The PDK used here is ASAP7 with modified .lib files: the timing, capacitance and power values were changed, while the .lef, .gds and wire RC files are unchanged. All results below are for the modified .lib, and differ from what the original PDK gives.

<file path="src/rtl/pattern_frame_tx_pkg.sv">
`default_nettype none
// ============================================================================
// Module   : pattern_frame_tx_pkg
// Purpose  : Shared constants for the 11011 framing link (transmitter side and
//            detector side agree on the sync pattern through this package).
// Revision : 1.0 - initial release
// ============================================================================
package pattern_frame_tx_pkg;

    // Transmitter FSM state encoding
    localparam logic [1:0] ST_IDLE   = 2'd0;
    localparam logic [1:0] ST_SYNC   = 2'd1;
    localparam logic [1:0] ST_DATA   = 2'd2;
    localparam logic [1:0] ST_PARITY = 2'd3;

    // Default sync word shared with the receiving detector
    localparam int                    SYNC_W_DEF   = 5;
    localparam logic [SYNC_W_DEF-1:0] SYNC_PAT_DEF = 5'b11011;

    // Bit counter width: clog2 of the longer of the two counted phases, at least 1
    function automatic int cnt_width(input int a, input int b);
        int m;
        int w;
        m = (a > b) ? a : b;
        w = $clog2(m);
        return (w < 1) ? 1 : w;
    endfunction

endpackage
`default_nettype wire

</file>
<file path="src/rtl/pattern_frame_tx_if.sv">
`default_nettype none
// ============================================================================
// Module   : pattern_frame_tx_if
// Purpose  : Payload handshake and serial-output bundle of the frame
//            transmitter. master = payload source / link observer,
//            slave = transmitter.
// Revision : 1.0 - initial release
// ============================================================================
interface pattern_frame_tx_if #(
    parameter int DATA_W = 8
);
    logic [DATA_W-1:0] data_in;
    logic              data_valid;
    logic              data_ready;
    logic              out;
    logic              out_valid;
    logic              sync_phase;
    logic              frame_done;
    logic              busy;

    modport master (
        output data_in, data_valid,
        input  data_ready, out, out_valid, sync_phase, frame_done, busy
    );

    modport slave (
        input  data_in, data_valid,
        output data_ready, out, out_valid, sync_phase, frame_done, busy
    );
endinterface
`default_nettype wire

</file>
<file path="src/rtl/pattern_frame_tx_piso_shift.sv">
`default_nettype none
// ============================================================================
// Module   : piso_shift
// Purpose  : Parallel-load, MSB-first shift register. Load wins over shift;
//            zeros are shifted in at the LSB end.
// Revision : 1.0 - initial release
// ============================================================================
module piso_shift #(
    parameter int W = 12
) (
    input  wire logic         clk,
    input  wire logic         rst,
    input  wire logic         load_i,
    input  wire logic         shift_i,
    input  wire logic [W-1:0] par_i,
    output logic              ser_o
);

    logic [W-1:0] sh_q;

    // Parallel load or single-bit left shift
    always_ff @(posedge clk or posedge rst) begin
        if (rst) begin
            sh_q <= '0;
        end else if (load_i) begin
            sh_q <= par_i;
        end else if (shift_i) begin
            sh_q <= {sh_q[W-2:0], 1'b0};
        end
    end

    assign ser_o = sh_q[W-1];

endmodule
`default_nettype wire

</file>
<file path="src/rtl/pattern_frame_tx.sv">
`default_nettype none
// ============================================================================
// Module   : pattern_frame_tx
// Purpose  : Serial framing transmitter: sync pattern, MSB-first payload, even
//            parity bit, one bit per clock, back-to-back frames supported.
// Revision : 1.0 - initial release
// ============================================================================
module pattern_frame_tx
    import pattern_frame_tx_pkg::*;
#(
    parameter int                DATA_W   = 8,
    parameter int                SYNC_W   = SYNC_W_DEF,
    parameter logic [SYNC_W-1:0] SYNC_PAT = SYNC_PAT_DEF,
    parameter logic              IDLE_BIT = 1'b0
) (
    input  wire logic       clk,
    input  wire logic       rst,
    pattern_frame_tx_if.slave bus
);

    localparam int CNT_W = cnt_width(SYNC_W, DATA_W);
    // The first sync bit goes straight to out on acceptance, so the shifter
    // only holds the remaining sync bits followed by the payload.
    localparam int SH_W  = SYNC_W - 1 + DATA_W;

    logic [1:0]       state_q, state_d;
    logic [CNT_W-1:0] cnt_q, cnt_d;
    logic             parity_q, parity_d;
    logic             out_q, out_d;
    logic             out_valid_q, out_valid_d;
    logic             sync_phase_q, sync_phase_d;
    logic             frame_done_q, frame_done_d;
    logic             busy_q, busy_d;

    logic             w_ready;
    logic             w_accept;
    logic             w_load;
    logic             w_shift;
    logic             w_ser;
    logic [SH_W-1:0]  w_load_val;

    assign w_ready    = !rst && ((state_q == ST_IDLE) || (state_q == ST_PARITY));
    assign w_accept   = w_ready && bus.data_valid;
    assign w_load_val = {SYNC_PAT[SYNC_W-2:0], bus.data_in};

    piso_shift #(.W(SH_W)) u_piso (
        .clk     (clk),
        .rst     (rst),
        .load_i  (w_load),
        .shift_i (w_shift),
        .par_i   (w_load_val),
        .ser_o   (w_ser)
    );

    // Next-state, next-output and parity accumulation
    always_comb begin
        state_d      = state_q;
        cnt_d        = cnt_q;
        parity_d     = parity_q;
        out_d        = out_q;
        out_valid_d  = out_valid_q;
        sync_phase_d = sync_phase_q;
        frame_done_d = 1'b0;
        busy_d       = busy_q;
        w_load       = 1'b0;
        w_shift      = 1'b0;
        case (state_q)
            ST_IDLE, ST_PARITY: begin
                if (w_accept) begin
                    state_d      = ST_SYNC;
                    cnt_d        = CNT_W'(SYNC_W - 1);
                    parity_d     = 1'b0;
                    out_d        = SYNC_PAT[SYNC_W-1];
                    out_valid_d  = 1'b1;
                    sync_phase_d = 1'b1;
                    busy_d       = 1'b1;
                    w_load       = 1'b1;
                end else begin
                    state_d      = ST_IDLE;
                    out_d        = IDLE_BIT;
                    out_valid_d  = 1'b0;
                    sync_phase_d = 1'b0;
                    busy_d       = 1'b0;
                end
            end
            ST_SYNC: begin
                w_shift = 1'b1;
                out_d   = w_ser;
                if (cnt_q == '0) begin
                    state_d      = ST_DATA;
                    cnt_d        = CNT_W'(DATA_W - 1);
                    sync_phase_d = 1'b0;
                end else begin
                    cnt_d = cnt_q - CNT_W'(1);
                end
            end
            ST_DATA: begin
                // out_q is the payload bit currently on the line
                parity_d = parity_q ^ out_q;
                if (cnt_q == '0) begin
                    state_d      = ST_PARITY;
                    out_d        = parity_q ^ out_q;
                    frame_done_d = 1'b1;
                end else begin
                    w_shift = 1'b1;
                    out_d   = w_ser;
                    cnt_d   = cnt_q - CNT_W'(1);
                end
            end
            default: begin
                state_d = ST_IDLE;
            end
        endcase
    end

    // State and registered outputs
    always_ff @(posedge clk or posedge rst) begin
        if (rst) begin
            state_q      <= ST_IDLE;
            cnt_q        <= '0;
            parity_q     <= 1'b0;
            out_q        <= IDLE_BIT;
            out_valid_q  <= 1'b0;
            sync_phase_q <= 1'b0;
            frame_done_q <= 1'b0;
            busy_q       <= 1'b0;
        end else begin
            state_q      <= state_d;
            cnt_q        <= cnt_d;
            parity_q     <= parity_d;
            out_q        <= out_d;
            out_valid_q  <= out_valid_d;
            sync_phase_q <= sync_phase_d;
            frame_done_q <= frame_done_d;
            busy_q       <= busy_d;
        end
    end

    assign bus.data_ready = w_ready;
    assign bus.out        = out_q;
    assign bus.out_valid  = out_valid_q;
    assign bus.sync_phase = sync_phase_q;
    assign bus.frame_done = frame_done_q;
    assign bus.busy       = busy_q;

endmodule
`default_nettype wire
</file>
<file path="src/flat_wrapper.sv">
// flat-port wrapper written by rule: the top's interface ports become plain ports
module pattern_frame_tx_flat import pattern_frame_tx_pkg::*;
#(
    parameter int                DATA_W   = 8,
    parameter int                SYNC_W   = SYNC_W_DEF,
    parameter logic [SYNC_W-1:0] SYNC_PAT = SYNC_PAT_DEF,
    parameter logic              IDLE_BIT = 1'b0
)
  (clk, rst, bus_data_in, bus_data_valid, bus_data_ready, bus_out, bus_out_valid, bus_sync_phase, bus_frame_done, bus_busy);
  pattern_frame_tx_if #(.DATA_W(DATA_W)) bus_i ();
  input  wire logic clk;
  input  wire logic rst;
  input wire logic [$bits(bus_i.data_in)-1:0] bus_data_in;
  input wire logic [$bits(bus_i.data_valid)-1:0] bus_data_valid;
  output wire logic [$bits(bus_i.data_ready)-1:0] bus_data_ready;
  output wire logic [$bits(bus_i.out)-1:0] bus_out;
  output wire logic [$bits(bus_i.out_valid)-1:0] bus_out_valid;
  output wire logic [$bits(bus_i.sync_phase)-1:0] bus_sync_phase;
  output wire logic [$bits(bus_i.frame_done)-1:0] bus_frame_done;
  output wire logic [$bits(bus_i.busy)-1:0] bus_busy;
  assign bus_i.data_in = bus_data_in;
  assign bus_i.data_valid = bus_data_valid;
  assign bus_data_ready = bus_i.data_ready;
  assign bus_out = bus_i.out;
  assign bus_out_valid = bus_i.out_valid;
  assign bus_sync_phase = bus_i.sync_phase;
  assign bus_frame_done = bus_i.frame_done;
  assign bus_busy = bus_i.busy;
  pattern_frame_tx #(.DATA_W(DATA_W), .SYNC_W(SYNC_W), .SYNC_PAT(SYNC_PAT), .IDLE_BIT(IDLE_BIT)) u_core (.clk(clk), .rst(rst), .bus(bus_i));
endmodule
</file>
<file path="config.mk">
export PLATFORM = asap7
export DESIGN_NAME = pattern_frame_tx_flat
export DESIGN_NICKNAME = d
export VERILOG_FILES = /design/src/rtl/pattern_frame_tx_pkg.sv /design/src/rtl/pattern_frame_tx_if.sv /design/src/rtl/pattern_frame_tx_piso_shift.sv /design/src/rtl/pattern_frame_tx.sv /design/src/flat_wrapper.sv
export SDC_FILE = /design/constraint.sdc
export NUM_CORES = 1
export LEC_CHECK = 0
export BUFFER_PORTS_ARGS = -buffer_cell BUFx2_ASAP7_75t_R
export CORE_ASPECT_RATIO = 2
export CORE_MARGIN = 1.2
export CORE_UTILIZATION = 45
export CORNER = WC
export DETAILED_ROUTE_END_ITERATION = 8
export GPL_TIMING_DRIVEN = 0
export PLACE_DENSITY_LB_ADDON = 0.12
export REMOVE_ABC_BUFFERS = 1
export SYNTH_ARGS = -nofsm -noshare
export SYNTH_HDL_FRONTEND = slang
export SYNTH_HIERARCHICAL = 1
export SYNTH_MINIMUM_KEEP_SIZE = 0
export SYNTH_SLANG_ARGS = --single-unit
export WC_NLDM_LIB_FILES = /design/modified/asap7sc7p5t_AO_RVT_SS_nldm_211120.lib /design/modified/asap7sc7p5t_INVBUF_RVT_SS_nldm_220122.lib /design/modified/asap7sc7p5t_OA_RVT_SS_nldm_211120.lib /design/modified/asap7sc7p5t_SIMPLE_RVT_SS_nldm_211120.lib /design/modified/asap7sc7p5t_SEQ_RVT_SS_nldm_220123.lib
</file>
<file path="constraint.sdc">
# times in ps, capacitances in fF
create_clock -name clk -period 750 [get_ports clk]
set_input_delay 187.5 -clock clk [delete_from_list [all_inputs] [get_ports clk]]
set_output_delay 187.5 -clock clk [all_outputs]
set_load 2 [all_outputs]
</file>
<file path="asap7_excerpts/config.mk">
# From asap7/config.mk (excerpt)
# The design's config.mk overrides what is set with ?=.
export DONT_USE_CELLS          = *x1p*_ASAP7* *xp*_ASAP7*
export DONT_USE_CELLS          += SDF* ICG*
export IO_PLACER_H             ?= M4
export IO_PLACER_V             ?= M5
export MIN_ROUTING_LAYER       ?= M2
export MIN_CLK_ROUTING_LAYER   ?= M4
export MAX_ROUTING_LAYER       ?= M7
</file>
<file path="asap7_excerpts/tech.lef">
# From asap7/lef/asap7_tech_1x_201209.lef (excerpt)
LAYER M2
  TYPE ROUTING ;
  DIRECTION HORIZONTAL ;
  WIDTH 0.018 ;
  PITCH 0.045 0.036 ;
END M2
LAYER M3
  TYPE ROUTING ;
  DIRECTION VERTICAL ;
  PITCH 0.036 ;
  WIDTH 0.018 ;
END M3
LAYER M4
  TYPE ROUTING ;
  DIRECTION HORIZONTAL ;
  PITCH 0.048 ;
  WIDTH 0.024 ;
END M4
LAYER M5
  TYPE ROUTING ;
  DIRECTION VERTICAL ;
  PITCH 0.048 ;
  WIDTH 0.024 ;
END M5
LAYER M6
  TYPE ROUTING ;
  DIRECTION HORIZONTAL ;
  PITCH 0.064 ;
  WIDTH 0.032 ;
END M6
LAYER M7
  TYPE ROUTING ;
  DIRECTION VERTICAL ;
  PITCH 0.064 ;
  WIDTH 0.032 ;
  TYPE ROUTING ;
  DIRECTION VERTICAL ;
END M7
# From asap7/lef/asap7sc7p5t_28_R_1x_220121a.lef (excerpt)
SITE asap7sc7p5t
  CLASS CORE ;
  SIZE 0.054 BY 0.270 ;
END asap7sc7p5t
</file>
<file path="asap7_excerpts/setRC.tcl">
# From asap7/setRC.tcl (excerpt)
# kohm/um and fF/um, for estimates until the routed wires are extracted.
set_layer_rc -layer M2 -resistance 4.62311E-02 -capacitance 1.84542E-01
set_layer_rc -layer M3 -resistance 3.63251E-02 -capacitance 1.53955E-01
set_layer_rc -layer M4 -resistance 2.03083E-02 -capacitance 1.89434E-01
set_layer_rc -layer M5 -resistance 1.93005E-02 -capacitance 1.71593E-01
set_layer_rc -layer M6 -resistance 1.18619E-02 -capacitance 1.76146E-01
set_layer_rc -layer M7 -resistance 1.25311E-02 -capacitance 1.47030E-01
set_wire_rc -signal -resistance 3.23151E-02 -capacitance 1.73323E-01
set_wire_rc -clock -resistance 5.13971E-02 -capacitance 1.44549E-01
</file>
<file path="asap7_excerpts/modified/cells.lib">
/* modified .lib (not the original values) */
/* Excerpt of the modified library that the flow read. Cells: for some kinds of gate, the type with
   the most total area after synthesis of run 1. It also covers part of the worst setup path after
   synthesis of run 1. Delay tables are given for some arcs of that path, cut to the rows and
   columns near its slews and loads. Where several tables fit an arc's edges, the slowest sets its
   delay; tables that set no delay on this path are left out. Further tables are examples, with
   their first few index points only. Units and nominal conditions, the same in each file, are given
   once. Everything else is left out. */
/* /design/modified/asap7sc7p5t_AO_RVT_SS_nldm_211120.lib (modified) */
library (asap7sc7p5t_AO_RVT_SS_nldm_211120) {
  delay_model : table_lookup;
  capacitive_load_unit (1,ff);
  leakage_power_unit : "1pW";
  time_unit : "1ps";
  voltage_unit : "1V";
  nom_voltage : 0.63;
  lu_table_template (delay_template_7x7_x1) {
    variable_1 : input_net_transition;
    variable_2 : total_output_net_capacitance;
  }
  power_lut_template (power_template_7x7_x1) {
    variable_1 : input_transition_time;
    variable_2 : total_output_net_capacitance;
  }
  cell (AO21x1_ASAP7_75t_R) {
    area : 0.08748;
    leakage_power () {
      value : 2696.51;
    }
    pin (Y) {
      direction : output;
      function : "(A1 * A2) + (B)";
      timing () {
        related_pin : "B";
        timing_sense : positive_unate;
        timing_type : combinational;
        when : "(!A1 * A2)";
        cell_fall (delay_template_7x7_x1) {
          index_1 ("10, 20");
          index_2 ("0.72, 1.44");
          values ( \
            "35.8122, 40.8959", \
            "38.3908, 43.4872" \
          );
        }
      }
      internal_power () {
        related_pin : "B";
        when : "(!A1 * !A2)";
        rise_power (power_template_7x7_x1) {
          index_1 ("5, 10");
          index_2 ("0.72, 1.44, 2.88");
          values ( \
            "0.108163, 0.111712, 0.114423", \
            "0.10503, 0.108716, 0.111684" \
          );
        }
      }
    }
    pin (A1) {
      direction : input;
      capacitance : 0.421895;
    }
    pin (A2) {
      direction : input;
      capacitance : 0.433167;
    }
    pin (B) {
      direction : input;
      capacitance : 0.433896;
    }
  }
}
/* /design/modified/asap7sc7p5t_INVBUF_RVT_SS_nldm_220122.lib (modified) */
library (asap7sc7p5t_INVBUF_RVT_SS_nldm_211120) {
  lu_table_template (delay_template_7x7_x1) {
    variable_1 : input_net_transition;
    variable_2 : total_output_net_capacitance;
  }
  cell (BUFx3_ASAP7_75t_R) {
    area : 0.08748;
    leakage_power () {
      value : 4582.74;
    }
    pin (Y) {
      direction : output;
      function : "A";
      timing () {
        related_pin : "A";
        timing_sense : positive_unate;
        timing_type : combinational;
        cell_fall (delay_template_7x7_x1) {
          index_1 ("10, 20, 40");
          index_2 ("1.44, 2.88, 5.76, 11.52");
          values ( \
            "27.7536, 31.3094, 37.2317, 47.7238", \
            "31.5907, 35.1501, 41.0869, 51.5877", \
            "38.8912, 42.4235, 48.3826, 58.8791" \
          );
        }
      }
    }
    pin (A) {
      direction : input;
      capacitance : 0.58183;
    }
  }
  cell (INVx1_ASAP7_75t_R) {
    area : 0.04374;
    leakage_power () {
      value : 728.373;
    }
    pin (Y) {
      direction : output;
      function : "!A";
    }
    pin (A) {
      direction : input;
      capacitance : 0.596129;
    }
  }
  cell (INVx2_ASAP7_75t_R) {
    area : 0.05832;
    pin (Y) {
      direction : output;
      function : "!A";
      timing () {
        related_pin : "A";
        timing_sense : negative_unate;
        timing_type : combinational;
        cell_fall (delay_template_7x7_x1) {
          index_1 ("10, 20, 40");
          index_2 ("1.44, 2.88");
          values ( \
            "9.17952, 12.6107", \
            "12.2889, 16.292", \
            "16.5747, 22.1476" \
          );
        }
      }
    }
    pin (A) {
      direction : input;
      capacitance : 1.14264;
    }
  }
}
/* /design/modified/asap7sc7p5t_OA_RVT_SS_nldm_211120.lib (modified) */
library (asap7sc7p5t_OA_RVT_SS_nldm_211120) {
  lu_table_template (delay_template_7x7_x1) {
    variable_1 : input_net_transition;
    variable_2 : total_output_net_capacitance;
  }
  power_lut_template (power_template_7x7_x1) {
    variable_1 : input_transition_time;
    variable_2 : total_output_net_capacitance;
  }
  cell (OA211x2_ASAP7_75t_R) {
    area : 0.11664;
    leakage_power () {
      value : 4489.44;
    }
    pin (Y) {
      direction : output;
      function : "(A1 * B * C) + (A2 * B * C)";
      timing () {
        related_pin : "C";
        timing_sense : positive_unate;
        timing_type : combinational;
        when : "(A1 * A2 * B)";
        cell_fall (delay_template_7x7_x1) {
          index_1 ("20, 40, 80");
          index_2 ("1.44, 2.88");
          values ( \
            "49.4098, 54.5693", \
            "55.4965, 60.627", \
            "67.8433, 72.9092" \
          );
        }
      }
      internal_power () {
        related_pin : "C";
        when : "(!A1 * A2 * B)";
        rise_power (power_template_7x7_x1) {
          index_1 ("5, 10, 20");
          index_2 ("1.44, 2.88");
          values ( \
            "0.222074, 0.227894", \
            "0.22103, 0.226867", \
            "0.219191, 0.225491" \
          );
        }
      }
    }
    pin (A1) {
      direction : input;
      capacitance : 0.362014;
    }
    pin (A2) {
      direction : input;
      capacitance : 0.385122;
    }
    pin (B) {
      direction : input;
      capacitance : 0.291954;
    }
    pin (C) {
      direction : input;
      capacitance : 0.300125;
    }
  }
}
/* /design/modified/asap7sc7p5t_SIMPLE_RVT_SS_nldm_211120.lib (modified) */
library (asap7sc7p5t_SIMPLE_RVT_SS_nldm_211120) {
  lu_table_template (delay_template_7x7_x1) {
    variable_1 : input_net_transition;
    variable_2 : total_output_net_capacitance;
  }
  cell (AND2x2_ASAP7_75t_R) {
    area : 0.08748;
    leakage_power () {
      value : 2574.64;
    }
    pin (Y) {
      direction : output;
      function : "(A * B)";
    }
    pin (A) {
      direction : input;
      capacitance : 0.313247;
    }
    pin (B) {
      direction : input;
      capacitance : 0.343272;
    }
  }
  cell (AND3x1_ASAP7_75t_R) {
    area : 0.08748;
    pin (Y) {
      direction : output;
      function : "(A * B * C)";
      timing () {
        related_pin : "A";
        timing_sense : positive_unate;
        timing_type : combinational;
        cell_rise (delay_template_7x7_x1) {
          index_1 ("20, 40, 80");
          index_2 ("0.72, 1.44, 2.88");
          values ( \
            "21.1032, 24.5077, 30.4443", \
            "24.5022, 27.8959, 33.8279", \
            "29.7274, 33.214, 39.3159" \
          );
        }
      }
    }
    pin (A) {
      direction : input;
      capacitance : 0.384068;
    }
    pin (B) {
      direction : input;
      capacitance : 0.357793;
    }
    pin (C) {
      direction : input;
      capacitance : 0.35724;
    }
  }
  cell (NAND2x1_ASAP7_75t_R) {
    area : 0.08748;
    leakage_power () {
      value : 1121.89;
    }
    pin (Y) {
      direction : output;
      function : "(!A) + (!B)";
      timing () {
        related_pin : "A";
        timing_sense : negative_unate;
        timing_type : combinational;
        cell_rise (delay_template_7x7_x1) {
          index_1 ("5, 10");
          index_2 ("0.72, 1.44, 2.88");
          values ( \
            "14.0395, 18.4912, 27.2071", \
            "15.5816, 20.0715, 28.8236" \
          );
        }
      }
    }
    pin (A) {
      direction : input;
      capacitance : 0.850907;
    }
    pin (B) {
      direction : input;
      capacitance : 0.850488;
    }
  }
  cell (NOR2x1_ASAP7_75t_R) {
    area : 0.08748;
    leakage_power () {
      value : 2732.11;
    }
    pin (Y) {
      direction : output;
      function : "(!A * !B)";
      timing () {
        related_pin : "A";
        timing_sense : negative_unate;
        timing_type : combinational;
        cell_rise (delay_template_7x7_x1) {
          index_1 ("5, 10, 20");
          index_2 ("0.72, 1.44, 2.88");
          values ( \
            "9.76129, 13.0164, 19.4554", \
            "10.9038, 14.183, 20.6485", \
            "12.8815, 16.1853, 22.6901" \
          );
        }
      }
    }
    pin (A) {
      direction : input;
      capacitance : 0.761566;
    }
    pin (B) {
      direction : input;
      capacitance : 0.77408;
    }
  }
  cell (OR3x1_ASAP7_75t_R) {
    area : 0.08748;
    leakage_power () {
      value : 1622.35;
    }
    pin (Y) {
      direction : output;
      function : "(A) + (B) + (C)";
      timing () {
        related_pin : "A";
        timing_sense : positive_unate;
        timing_type : combinational;
        cell_rise (delay_template_7x7_x1) {
          index_1 ("5, 10, 20");
          index_2 ("0.72, 1.44, 2.88");
          values ( \
            "21.1759, 26.5405, 36.8202", \
            "23.0956, 28.4866, 38.8147", \
            "26.924, 32.2864, 42.4972" \
          );
        }
      }
    }
    pin (A) {
      direction : input;
      capacitance : 0.560163;
    }
    pin (B) {
      direction : input;
      capacitance : 0.521121;
    }
    pin (C) {
      direction : input;
      capacitance : 0.521652;
    }
  }
  cell (TIEHIx1_ASAP7_75t_R) {
    area : 0.04374;
    leakage_power () {
      value : 2.09905;
    }
    pin (H) {
      direction : output;
      function : "1";
    }
  }
  cell (XNOR2x1_ASAP7_75t_R) {
    area : 0.17496;
    leakage_power () {
      value : 4553.37;
    }
    pin (Y) {
      direction : output;
      function : "(A * B) + (!A * !B)";
      timing () {
        related_pin : "A";
        timing_sense : positive_unate;
        timing_type : combinational;
        when : "B";
        cell_rise (delay_template_7x7_x1) {
          index_1 ("5, 10, 20");
          index_2 ("0.72, 1.44, 2.88");
          values ( \
            "22.758, 25.5002, 29.9948", \
            "23.9149, 26.5934, 31.2526", \
            "26.6831, 29.2628, 33.8128" \
          );
        }
      }
    }
    pin (A) {
      direction : input;
      capacitance : 0.989101;
    }
    pin (B) {
      direction : input;
      capacitance : 0.995363;
    }
  }
}
/* /design/modified/asap7sc7p5t_SEQ_RVT_SS_nldm_220123.lib (modified) */
library (asap7sc7p5t_SEQ_RVT_SS_nldm_220123) {
  lu_table_template (delay_template_7x7) {
    variable_1 : input_net_transition;
    variable_2 : total_output_net_capacitance;
  }
  power_lut_template (passive_power_template_7x1) {
    variable_1 : input_transition_time;
  }
  cell (DFFASRHQNx1_ASAP7_75t_R) {
    area : 0.37908;
    leakage_power () {
      value : 5005.49;
    }
    pin (QN) {
      direction : output;
      function : "IQN";
      timing () {
        related_pin : "CLK";
        timing_sense : non_unate;
        timing_type : rising_edge;
        cell_rise (delay_template_7x7) {
          index_1 ("5, 10");
          index_2 ("0.72, 1.44");
          values ( \
            "56.5583, 62.6564", \
            "57.9398, 64.049" \
          );
        }
      }
    }
    pin (CLK) {
      direction : input;
      capacitance : 0.468701;
      internal_power () {
        when : "(!D * !RESETN * !SETN * !QN)";
        rise_power (passive_power_template_7x1) {
          index_1 ("5, 10, 20");
          values ( \
            "0.197409, 0.195947, 0.193632" \
          );
        }
      }
    }
    pin (D) {
      direction : input;
      capacitance : 0.570036;
    }
    pin (RESETN) {
      direction : input;
      capacitance : 0.760347;
    }
    pin (SETN) {
      direction : input;
      capacitance : 1.10852;
    }
    ff (IQN,IQNN) {
      clear : "!SETN";
      clocked_on : "CLK";
      next_state : "!D";
      preset : "!RESETN";
    }
  }
}
</file>
The following results are with the modified .lib, not the original.
After elaboration in Yosys (flattened, before gate mapping)
Cells that the tools add are included.
Storage, ports and cells
  flip-flop bits (word level): 22
  input bits: 11
  word-level logic and storage cells: 53
Cells by class
  equality and inequality tests: 7
  $add $sub $neg: 1
  reduce and logical (&&, ||, !) cells: 14
  bitwise logic cells: 1
  muxes and demuxes: 22
Operator list (count)
  two-way mux 12 bit: 2
  two-way mux 1 bit: 9
  two-way mux 3 bit: 3
  case mux 3 bit (3 select lines): 1
  AND reduction 2 bit: 4
  inequality test 2 x 1 -> 1 bit (second input constant): 3
  case mux 1 bit (2 select lines): 3
  case mux 2 bit (3 select lines): 1
  nonzero test 2 bit: 3
  equality test 2 bit (second input constant): 2
  two-way mux 2 bit: 2
  logical NOT 3 bit: 1
  case mux 1 bit (3 select lines): 1
  subtractor 3 x 1 -> 3 bit (second input constant): 1
  equality test 2 x 1 -> 1 bit (second input constant): 1
  logical AND 1 bit: 2
  logical NOT 2 bit: 1
  inequality test 2 bit (second input constant): 1
  OR reduction 2 bit: 1
  logical NOT 1 bit: 1
  logical OR 1 bit: 1
  bitwise XOR 1 bit: 1

Logic depth before layout (Yosys ltp)
Gate-level depths: netlist of run 1.
  depth after elaboration: 7
  depth in mapped cells: 9
  depth with buffers taken out: 6

By module
Netlist of run 1, hierarchy kept.
By module, submodules not included
  piso_shift: times used 1, sequential area each 4.549 µm², cells an instance 77, area each 10.162 µm²
  pattern_frame_tx: times used 1, sequential area each 3.791 µm², cells an instance 70, area each 9.171 µm²

Worst setup path after synthesis of run 1
Ideal clock, no wire load.
  kind: in2reg
  start point: in rst
  end point: reg u_core.u_piso.sh_q[11]
  data arrival time: 434.2 ps
  data required time: 741.7 ps
  setup slack: 307.4 ps
  stages: 8
  cell sequence: INVx2 AND3x1 BUFx6f INVx2 BUFx3 OA211x2 AO21x1 BUFx3
On the way
  longest elaborated chain between the ends: 6
  elaborated cells between the ends (all ways): 7
  classes of those cells: mux (3); reduce/logical (4)
RTL lines
  start: declaration: RTL line flat_wrapper.sv:12  | input wire logic rst;
  logical NOT 1 bit (no line) (*)
  logical AND 1 bit (*): RTL line pattern_frame_tx.sv:42  | assign w_ready = !rst && ((state_q == ST_IDLE) || (state_q == ST_PARITY));
  logical AND 1 bit (*): RTL line pattern_frame_tx.sv:43  | assign w_accept = w_ready && bus.data_valid;
  two-way mux 1 bit (*): RTL line pattern_frame_tx.sv:69  | if (w_accept) begin
  two-way mux 1 bit (*): RTL line pattern_frame_tx.sv:67  | case (state_q)
  two-way mux 12 bit or nonzero test 2 bit (tied branches)
  end signal: assignment: RTL line pattern_frame_tx_piso_shift.sv:26  | sh_q <= par_i;
  end signal: assignment: RTL line pattern_frame_tx_piso_shift.sv:28  | sh_q <= {sh_q[W-2:0], 1'b0};
  end: declaration: RTL line pattern_frame_tx_piso_shift.sv:19  | logic [W-1:0] sh_q;
Mark *: on every way between the ends. The rest lies on a longest branch, timed or not.
A chain may end at the register's enable or synchronous reset.

Worst setup path in the final report of run 1
  start point: in rst
  end point: out bus_data_ready
On the way
  longest elaborated chain between the ends: 2
RTL lines
  logical NOT 1 bit (no line)
  logical AND 1 bit: RTL line pattern_frame_tx.sv:42
  end: declaration: RTL line flat_wrapper.sv:15  | output wire logic [$bits(bus_i.data_ready)-1:0] bus_data_ready;
Every way passes these cells.

Cells and area after synthesis of run 1, for the excerpt's cell types
Instances and area
  DFFASRHQNx1: count 22, total area 8.340 µm²
  AO21x1: count 19, total area 1.662 µm²
  OA211x2: count 13, total area 1.516 µm²
  NAND2x1: count 13, total area 1.137 µm²
  BUFx3: count 12, total area 1.050 µm²
  INVx1: count 21, total area 0.919 µm²
  NOR2x1: count 4, total area 0.350 µm²
  AND2x2: count 3, total area 0.262 µm²
  AND3x1: count 3, total area 0.262 µm²
  OR3x1: count 3, total area 0.262 µm²
  INVx2: count 3, total area 0.175 µm²
  XNOR2x1: count 1, total area 0.175 µm²
  TIEHIx1: count 2, total area 0.087 µm²
  types not in the excerpt (15): count 28, total area 3.135 µm²
  all cells: count 147, total area 19.333 µm²

Worst setup path after synthesis of run 1, arc by arc
Ideal clock, no wire load.
Launch
  kind: in2reg
  arrival at the input port: 187.5 ps
Arcs
  INVx2: arc A->Y, edge in and out fall->rise, slew at the input 0.0 ps, fanout 15, output load 9.99 fF, arc delay 34.0 ps
  AND3x1: arc A->Y, edge in and out rise->rise, slew at the input 70.9 ps, fanout 1, output load 1.11 fF, arc delay 30.4 ps
  BUFx6f: arc A->Y, edge in and out rise->rise, slew at the input 15.6 ps, fanout 7, output load 4.09 fF, arc delay 27.4 ps
  INVx2: arc A->Y, edge in and out rise->fall, slew at the input 16.9 ps, fanout 4, output load 1.47 fF, arc delay 11.4 ps
  BUFx3: arc A->Y, edge in and out fall->fall, slew at the input 11.1 ps, fanout 10, output load 3.70 fF, arc delay 33.4 ps
  OA211x2: arc C->Y, edge in and out fall->fall, slew at the input 20.9 ps, fanout 1, output load 0.43 fF, arc delay 46.1 ps
  AO21x1: arc B->Y, edge in and out fall->fall, slew at the input 15.9 ps, fanout 1, output load 0.58 fF, arc delay 36.3 ps
  BUFx3: arc A->Y, edge in and out fall->fall, slew at the input 15.4 ps, fanout 1, output load 0.56 fF, arc delay 27.7 ps
At the end point
  data arrival time: 434.2 ps
  data required time: 741.7 ps
  setup slack: 307.4 ps

The following results are with the modified .lib, not the original.
==> run metrics, run 1 <==
Critical Path Fanout Max 15; Die Span X 7.03 µm; fin nets 177; pwr dens 8420 nW/µm²; startpoint types input port; Most Crowded Layer GR M3; worst-skew pair later-pin latency 77 ps; Sink Count 22; total number of vias 1183; Final Hold Viols 0; Mean Syn Cell Area 0.132 µm²; drt drc 0; Max clock buf depth 2; Port Buffers 16; post-cts resize count 0; Final Critical Period 506 ps; # H-tree levels 1; final critical-path share of the clock period 0.675; highest clock rate 1.97 GHz; non-filler cells in the finished layout 231; top post-synthesis cells by area DFFASRHQNx1 (43%), AO21x1 (8.6%), OA211x2 (7.8%); area share of fa/ha/maj cells after synthesis 0; Max Cap Violations 0; routed len/inst 1.35 µm; I/O pins 17; relative slew slack 0.0847; Rows 33; Post-CTS Setup Bufs 0; M3 Track Usage GR 0.120; diode count 0; core area 40.9 µm²; static leakage 240 nW; post-synth cell types 28; Tot Pwr 180 µW; CP Class input port to primary output; complex-gate fraction of the synthesized area 0.221; Final ANT Viol Nets 0; simple-gate portion of the synthesized area 0.140; xor/xnor share of the synthesized area 0.0173; grt ovf 0; M4 GRT Util 0.0137; clk root buf BUFx2; Req. time, crit path 563 ps; Crit. End Element primary output; RSZ-0062 raised after global routing false; hpwl dp 235 µm; Total GRT Usage 0.0501; first-pass GRT wire length 530 µm; router iterations before antenna repair 3; register area share after synthesis 0.431; P&R area growth vs syn 10.6%; run status finished clean; largest net degree at the start of global routing 25; share of cells above drive strength 1 0.279; setup tns final 0 ps; final setup violation count 0; Detailed Route Iter0 Violations 17; TritonCTS clock tree done; Synth Register Bits 22; Starting Density 0.473; largest family of logic cells by synthesized area compound AO/OA/AOI/OAI gates; synth warn 34; Placer Congestion 0.474; vias in the first global route 1203; crit path DAT 319 ps; fin. max-slew vios 0; M2 global-route usage 0.0854; Util after Layout 0.523; TritonCTS Buffers 3; area leader, netlist DFFASRHQNx1; Max rail drop VDD 2.61 mV; Routed WL 311 µm; dpl cells 227; DIE AREA 82.1 µm²; Die Height 11.7 µm; hold-fix buffers at CTS 0; Worst Max-Slew Pin Slew 293 ps; Syn Std Cell Area 19.3 µm²; worst hold slack 59.6 ps; CTS clock-pin slew for the worst setup and hold paths 66 ps; Post-Syn Instances 147; final clock skew 6.96 ps; vias per inst 5.12; Hold WC Path Type flop to flop; Synth top area share 0.431
==> state kept, by name, summed over array words and instances, names as in the netlist <==
register and cells:
u_core/bus.sync_phase 1, u_core/bus.busy 1, u_core/parity_q 1, u_core/bus.frame_done 1, u_core/cnt_q 3, u_core/u_piso/sh_q 12
u_core/bus.out 1, u_core/state_q 2
==> through the flow <==
| stage | worst slack [ps] | cell area (µm²) |
|---|---|---|
| finish | 244 | 21.4 |
| global route | 238 | 21.4 |
| CTS | 242 | 21.4 |
| detailed placement | 242 | 21.1 |
| global placement | 244 | 21.1 |
| floorplan | 315 | 18.0 |
==> cells in the final DEF, fill, tap and decap left out, drive strengths merged <==
cell       count
AO21          19
OA21           2
INV           25
TIELO          1
OAI21          2
NOR2           4
AO221          2
XNOR2          1
TIEHI         25
OR2            1
OA211         13
NAND2         13
BUF           20
AO22           1
XOR2           1
AND3           4
AOI21          2
DFFASRHQN     22
OR3            3
AND2           4
==> path summary, 6_finish.rpt <==
path	from	endpoint	slack, ps	cells past startpoint
worst max-delay path	rst	bus_data_ready	244	4
worst min-delay path	u_core/bus.busy	u_core/bus.busy	60	1
worst max register to register	u_core/state_q[1]	u_core/u_piso/sh_q[11]	323	6
worst min register to register	u_core/bus.busy	u_core/bus.busy	60	1
max in group asynchronous	rst	u_core/u_piso/sh_q[10]	555	2
min in group asynchronous	rst	u_core/state_q[0]	133	2
==> Yosys cell counts, drive strengths merged <==
| cell type | number |
|---|---|
| OAI21 | 2 |
| AND3 | 4 |
| TIEHI | 2 |
| AO22 | 1 |
| INV | 25 |
| AO221 | 2 |
| DFFASRHQN | 22 |
| OA21 | 2 |
| AND2 | 4 |
| NOR2 | 4 |
| OR2 | 1 |
| NAND2 | 13 |
| BUF | 25 |
| OR3 | 3 |
| XNOR2 | 1 |
| OA211 | 13 |
| AOI21 | 2 |
| XOR2 | 1 |
| AO21 | 19 |
| TIELO | 1 |
==> final cells by class <==
| type | instances | area (µm²) |
|---|---|---|
| Tie cell | 26 | 1.14 |
| Multi-Input combinational cell | 72 | 7.32 |
| Clock buffer | 4 | 0.335 |
| Tap cell | 66 | 1.92 |
| Timing Repair Buffer | 16 | 1.17 |
| Fill cell | 264 | 19.5 |
| Inverter | 25 | 1.17 |
| Sequential cell | 22 | 8.34 |
==> kinds of logic (layout without fill, tap and decap cells) <==
logic type,count (synthesis),count (layout)
buffers and inverters,50,45
AOI/OAI and AO/OA,41,41
and+or+nand+nor,29,29
DFF,22,22
other,3,26
xor gates and xnor gates,2,2
==> power breakdown <==
part	total (mW)	leakage, nW	internal, mW	switching [mW]
clock network	0.0152	7.64	0.00625	0.00896
registers	0.0553	65.6	0.0440	0.0112
logic	0.110	166	0.0700	0.0393
total	0.180	240	0.120	0.0595
==> metal layers <==
metal / wire length (µm) / share of wire
M5: 13 / 0.042
M3: 183 / 0.59
M2: 100 / 0.32
M4: 14 / 0.045
M6: 0 / 0
M7: 0 / 0
==> critical path, stage by stage <==
cell	delay, ps
BUFx2	28
INVx2	45
AND2x2	25
BUFx2	30
No activity file was read; power rests on OpenSTA's default activity.
==> inputs of run 2 (changes only) <==
- clock period: 750 -> 410 ps (I/O delays scaled with it)
The following results are with the modified .lib, not the original.
==> run 2 against run 1 <==
  * Via count stayed put
  * Cell count stayed put
  * Setup slack worse by 220 ps
  * Register-to-register slack worse by 280 ps
  * Sequential share of layout area hardly changed
  * Critical path type is now flop to primary output
  * Largest power group unchanged
  * Highest routed layer unchanged
==> run metrics, run 2 (synthesis gave the netlist of run 1 again) <==
run status finished clean; Util after Layout 0.523; hold-fix buffers at CTS 0; worst-skew pair later-pin latency 77 ps; Largest Register u_core/u_piso/sh_q; leading cell type in the layout, fill and taps excluded TIEHIx1; Sink Count 22; Placer Congestion 0.474; first-pass GRT wire length 530 µm; router iterations before antenna repair 3; share of cells above drive strength 1 0.285; CP Launch Point u_core/state_q[1]; highest clock rate 2.56 GHz; Tot Pwr 328 µW; CP Class flop to primary output; startpoint types flop; Final Hold Viols 0; CTS clock-pin slew for the worst setup and hold paths 66 ps; CP max stage cell DFFASRHQNx1; Req. time, crit path 308 ps; fin nets 177; final critical-path share of the clock period 0.952; Port Buffers 16; Die Span X 7.03 µm; routed len/inst 1.35 µm; final clock skew 6.96 ps; worst slack at placement -15.1 ps; Worst Max-Slew Pin Slew 163 ps; Rows 33; Hold WC Path Type input port to asynchronous set/reset pin; M2 global-route usage 0.0854; Worst path depth 3; I/O pins 17; CP peak stage delay 105 ps; TritonCTS Buffers 3; M4 GRT Util 0.0137; cell family with most CP delay flip-flops; clk root buf BUFx2; RSZ-0062 raised after global routing false; diode count 0; drt drc 0; fin worst setup slack 19.9 ps; Max rail drop VDD 4.74 mV; pwr dens 15300 nW/µm²; Final ANT Viol Nets 0; Most Crowded Layer GR M3; reg2reg start u_core/state_q[1]; core area 40.9 µm²; Reg2Reg Depth 6; setup slack, reg-to-reg 47 ps; vias per inst 5.12; design area 21.4 µm²; # H-tree levels 1; commonest non-fill, non-tap cells in the layout TIEHIx1 (25), DFFASRHQNx1 (22), INVx1 (21), BUFx2 (19), AO21x1 (18); TritonCTS clock tree done; Die Height 11.7 µm; crit-path cells XNOR2x1 > AND2x2 > BUFx2; Final Critical Period 390 ps; Max Cap Violations 0; max FFs per register 12; fin. max-slew vios 0; M2 WL 100 µm; placed cell area 21.1 µm²; DIE AREA 82.1 µm²; Total GRT Usage 0.0501; static leakage 240 nW; Post-CTS Setup Bufs 0; relative slew slack 0.491; total number of vias 1183; r2r endpoint u_core/u_piso/sh_q[11]; Regs by FF count u_core/u_piso/sh_q x12, u_core/cnt_q x3, u_core/state_q x2; non-filler cells in the finished layout 231; Critical Path Fanout Max 6; vias in the first global route 1203; Critical Path Sink bus_data_ready; P&R area growth vs syn 10.7%; Crit. End Element primary output; Routed WL 311 µm; Fill cells 263; M4 wire length 14 µm; Max clock buf depth 2; hpwl dp 235 µm; largest net degree at the start of global routing 25; final setup violation count 0; M3 WL 183 µm; dpl cells 227; WP buf/inv 1; M3 Track Usage GR 0.120; grt ovf 0; Starting Density 0.473; Detailed Route Iter0 Violations 17; crit path DAT 288 ps
-- run 2: layout make-up --
type / count / area, µm² / share of cell area
Sequential cell: 22 / 8.34 / 0.390
Multi-Input combinational cell: 72 / 7.33 / 0.343
Tap cell: 66 / 1.92 / 0.0899
Timing Repair Buffer: 16 / 1.17 / 0.0545
Inverter: 25 / 1.17 / 0.0545
Tie cell: 26 / 1.14 / 0.0531
Clock buffer: 4 / 0.335 / 0.0157
-- run 2: through the flow --
stage               hold WS (ps)  setup TNS (ps)
global placement            60.1           -63.2
detailed placement          61.3           -94.6
finish                      47.5               0
global route                45.1               0
CTS                         47.9               0
floorplan                   57.8               0
-- run 2: worst min path at each step --
| stage | cells after the start | startpoint | slack (ps) | end |
|---|---|---|---|---|
| 6_report | 2 | rst | 48 | u_core/state_q[0] |
| 4_1_cts | 2 | rst | 48 | u_core/state_q[0] |
| 2_1_floorplan | 1 | u_core/bus.busy | 58 | u_core/bus.busy |
| 3_3_place_gp | 1 | u_core/bus.busy | 60 | u_core/bus.busy |
| 5_1_grt | 2 | bus_data_in[0] | 45 | u_core/u_piso/sh_q[0] |
| 3_5_place_dp | 1 | u_core/bus.busy | 61 | u_core/bus.busy |
-- run 2: repair_timing --
item / 4_1_cts / 5_1_grt
hold endpoints to repair: 0 / 0
gates resized for setup: 1 / 0
setup endpoints to repair: 12 / 0
-- run 2: where the power goes --
part | leakage [nW] | total, mW | internal (mW) | switching (mW)
logic | 167 | 0.199 | 0.127 | 0.0720
clock network | 7.64 | 0.0278 | 0.0114 | 0.0164
registers | 65.6 | 0.101 | 0.0805 | 0.0205
total | 240 | 0.328 | 0.219 | 0.109
-- run 2: layer usage --
metal  vias to the layer above  share of wire
M3                          38           0.59
M2                         670           0.32
M7                           -              0
M6                           0              0
M5                           0          0.042
M1                         461              -
M4                          14          0.045
==> inputs of run 3 (changes only) <==
- ABC_AREA: default -> 1
The following results are with the modified .lib, not the original.
==> run 3 against run 2 <==
  * Die area increased by 4.7%
  * Critical path depth up 1
  * Total power down 15%
  * Clock-buffer cell count unchanged
  * Clock skew rose by 2.6 ps
  * First-iteration DRC count decreased by 47%
  * Flip-flop and latch count is the same
==> run metrics, run 3 <==
CP Class flop to primary output; Routed WL 300 µm; Hold WC Path Type input port to flop; vias per inst 4.59; Synth Register Bits 22; pwr dens 11600 nW/µm²; grt ovf 0; TritonCTS Buffers 3; CP max stage cell DFFASRHQNx1; Total GRT Usage 0.0474; Rows 34; Placer Congestion 0.456; CTS clock-pin slew for the worst setup and hold paths 67 ps; setup tns final 0 ps; Port Buffers 16; Die Span X 7.18 µm; Multi-input gate area 9.75 µm²; Sink Count 22; # H-tree levels 1; final setup violation count 0; fin. max-slew vios 0; Fill cells 281; first-pass GRT wire length 526 µm; prevailing post-synth register cell DFFASRHQNx1; post-synth cell types 20; dpl cells 260; max FFs per register 12; leading cell type in the layout, fill and taps excluded NOR2x1; area leader, netlist DFFASRHQNx1; Die Height 12.0 µm; I/O pins 17; run status finished clean; Largest Register u_core/u_piso/sh_q; DIE AREA 85.9 µm²; drt drc 0; WP buf/inv 2; Max rail drop VDD 4.64 mV; Util after Layout 0.555; routed len/inst 1.14 µm; FF+latch area 8.34 µm²; Final Critical Period 377 ps; cell family with most CP delay flip-flops; cell with the most instances after synthesis NOR2x1; Final Hold Viols 0; fin nets 208; Synth top area share 0.405; core area 43.1 µm²; Worst Max-Slew Pin Slew 169 ps; highest clock rate 2.65 GHz; CP peak stage delay 94 ps; Req. time, crit path 308 ps; Syn Std Cell Area 20.6 µm²; Post-CTS Setup Bufs 0; relative slew slack 0.472; total number of vias 1213; hold-fix buffers at CTS 0; static leakage 331 nW; Mean Syn Cell Area 0.127 µm²; final clock skew 9.59 ps; top post-synthesis cells by area DFFASRHQNx1 (41%), NOR2x1 (16%), OAI21x1 (10%); router iterations before antenna repair 3; startpoint types flop; Max clock buf depth 2; crit-path cells AND2x2 > OAI21x1 > INVx1 > BUFx2; commonest non-fill, non-tap cells in the layout NOR2x1 (38), INVx1 (25), TIEHIx1 (25), DFFASRHQNx1 (22), BUFx2 (19); worst-skew pair later-pin latency 77 ps; Crit. End Element primary output; crit path DAT 274 ps; Max Cap Violations 0; vias in the first global route 1290; diode count 0; non-filler cells in the finished layout 264; register area share after synthesis 0.405; Regs by FF count u_core/u_piso/sh_q x12, u_core/cnt_q x3, u_core/state_q x2; Detailed Route Iter0 Violations 9; setup slack, reg-to-reg 74 ps; P&R area growth vs syn 16.4%; TritonCTS clock tree done; largest net degree at the start of global routing 28; Final ANT Viol Nets 0; final critical-path share of the clock period 0.919; top cells by count, synth NOR2x1 (38), INVx1 (25), DFFASRHQNx1 (22); Async SR Flop Fraction 1.00; Starting Density 0.477; hpwl dp 246 µm; Post-Syn Instances 162; Critical Path Fanout Max 5; clk root buf BUFx2; share of cells above drive strength 1 0.230; RSZ-0062 raised after global routing false; synth warn 34; post-cts resize count 0
[run 3: power breakdown]
part | leakage [nW] | switching [mW] | internal (mW)
Combinational | 265 | 0.0877 | 0.0810
Clock | 7.64 | 0.0158 | 0.0114
Sequential | 58.5 | 0.0138 | 0.0680
[run 3: final cells by class]
class                           instances  share of cell area
Sequential cell                        22               0.348
Tap cell                               68              0.0828
Multi-Input combinational cell        101               0.407
Tie cell                               26              0.0475
Timing Repair Buffer                   16              0.0487
Clock buffer                            4              0.0140
Inverter                               27              0.0517
[run 3: path summary, 6_finish.rpt]
kind,cells after the start,startpoint,to
max,4,u_core/state_q[0],bus_data_ready
min,3,bus_data_in[0],u_core/u_piso/sh_q[0]
max reg2reg,6,u_core/state_q[0],u_core/u_piso/sh_q[0]
min reg2reg,1,u_core/u_piso/sh_q[0],u_core/u_piso/sh_q[0]
max in group asynchronous,2,rst,u_core/u_piso/sh_q[5]
min in group asynchronous,2,rst,u_core/cnt_q[0]
[run 3: worst register-to-register path: stages, from the launching register on]
cell and delay [ps]:
DFFASRHQNx1 94, AND2x2 27, OAI21x1 27, NOR2x2 46, NOR2x2 76, INVx1 32, OAI21x1 18
[run 3: logic make-up (layout without fill, tap and decap cells)]
group / count (synthesis) / after routing / synth area share
DFF: 22 / 22 / 0.405
and+or+nand+nor: 75 / 75 / 0.327
AOI/OAI and AO/OA: 24 / 24 / 0.131
buffers and inverters: 36 / 47 / 0.114
xor gates and xnor gates: 2 / 2 / 0.0156
other: 3 / 26 / 0.00638
[run 3: per-stage QoR]
stage | worst slack, ps | total power [mW] | hold slack, ps | instance area (µm²)
finish | 33.2 | 0.278 | 44.5 | 24.0
floorplan | 93.5 | 0.229 | 58.4 | 20.5
global placement | 15.9 | 0.250 | 60.9 | 23.6
detailed placement | 10.6 | 0.253 | 63.7 | 23.6
global route | 22.1 | 0.291 | 41.7 | 24.0
CTS | 29.3 | 0.280 | 44.4 | 24.0
[run 3: metal layers]
metal	vias up	track usage	wire (µm)
M4	13	0.0114	11
M3	29	0.112	175
M6	0	0	0
M7	-	0	0
M2	657	0.0850	101
M1	514	-	-
M5	0	0.0191	11
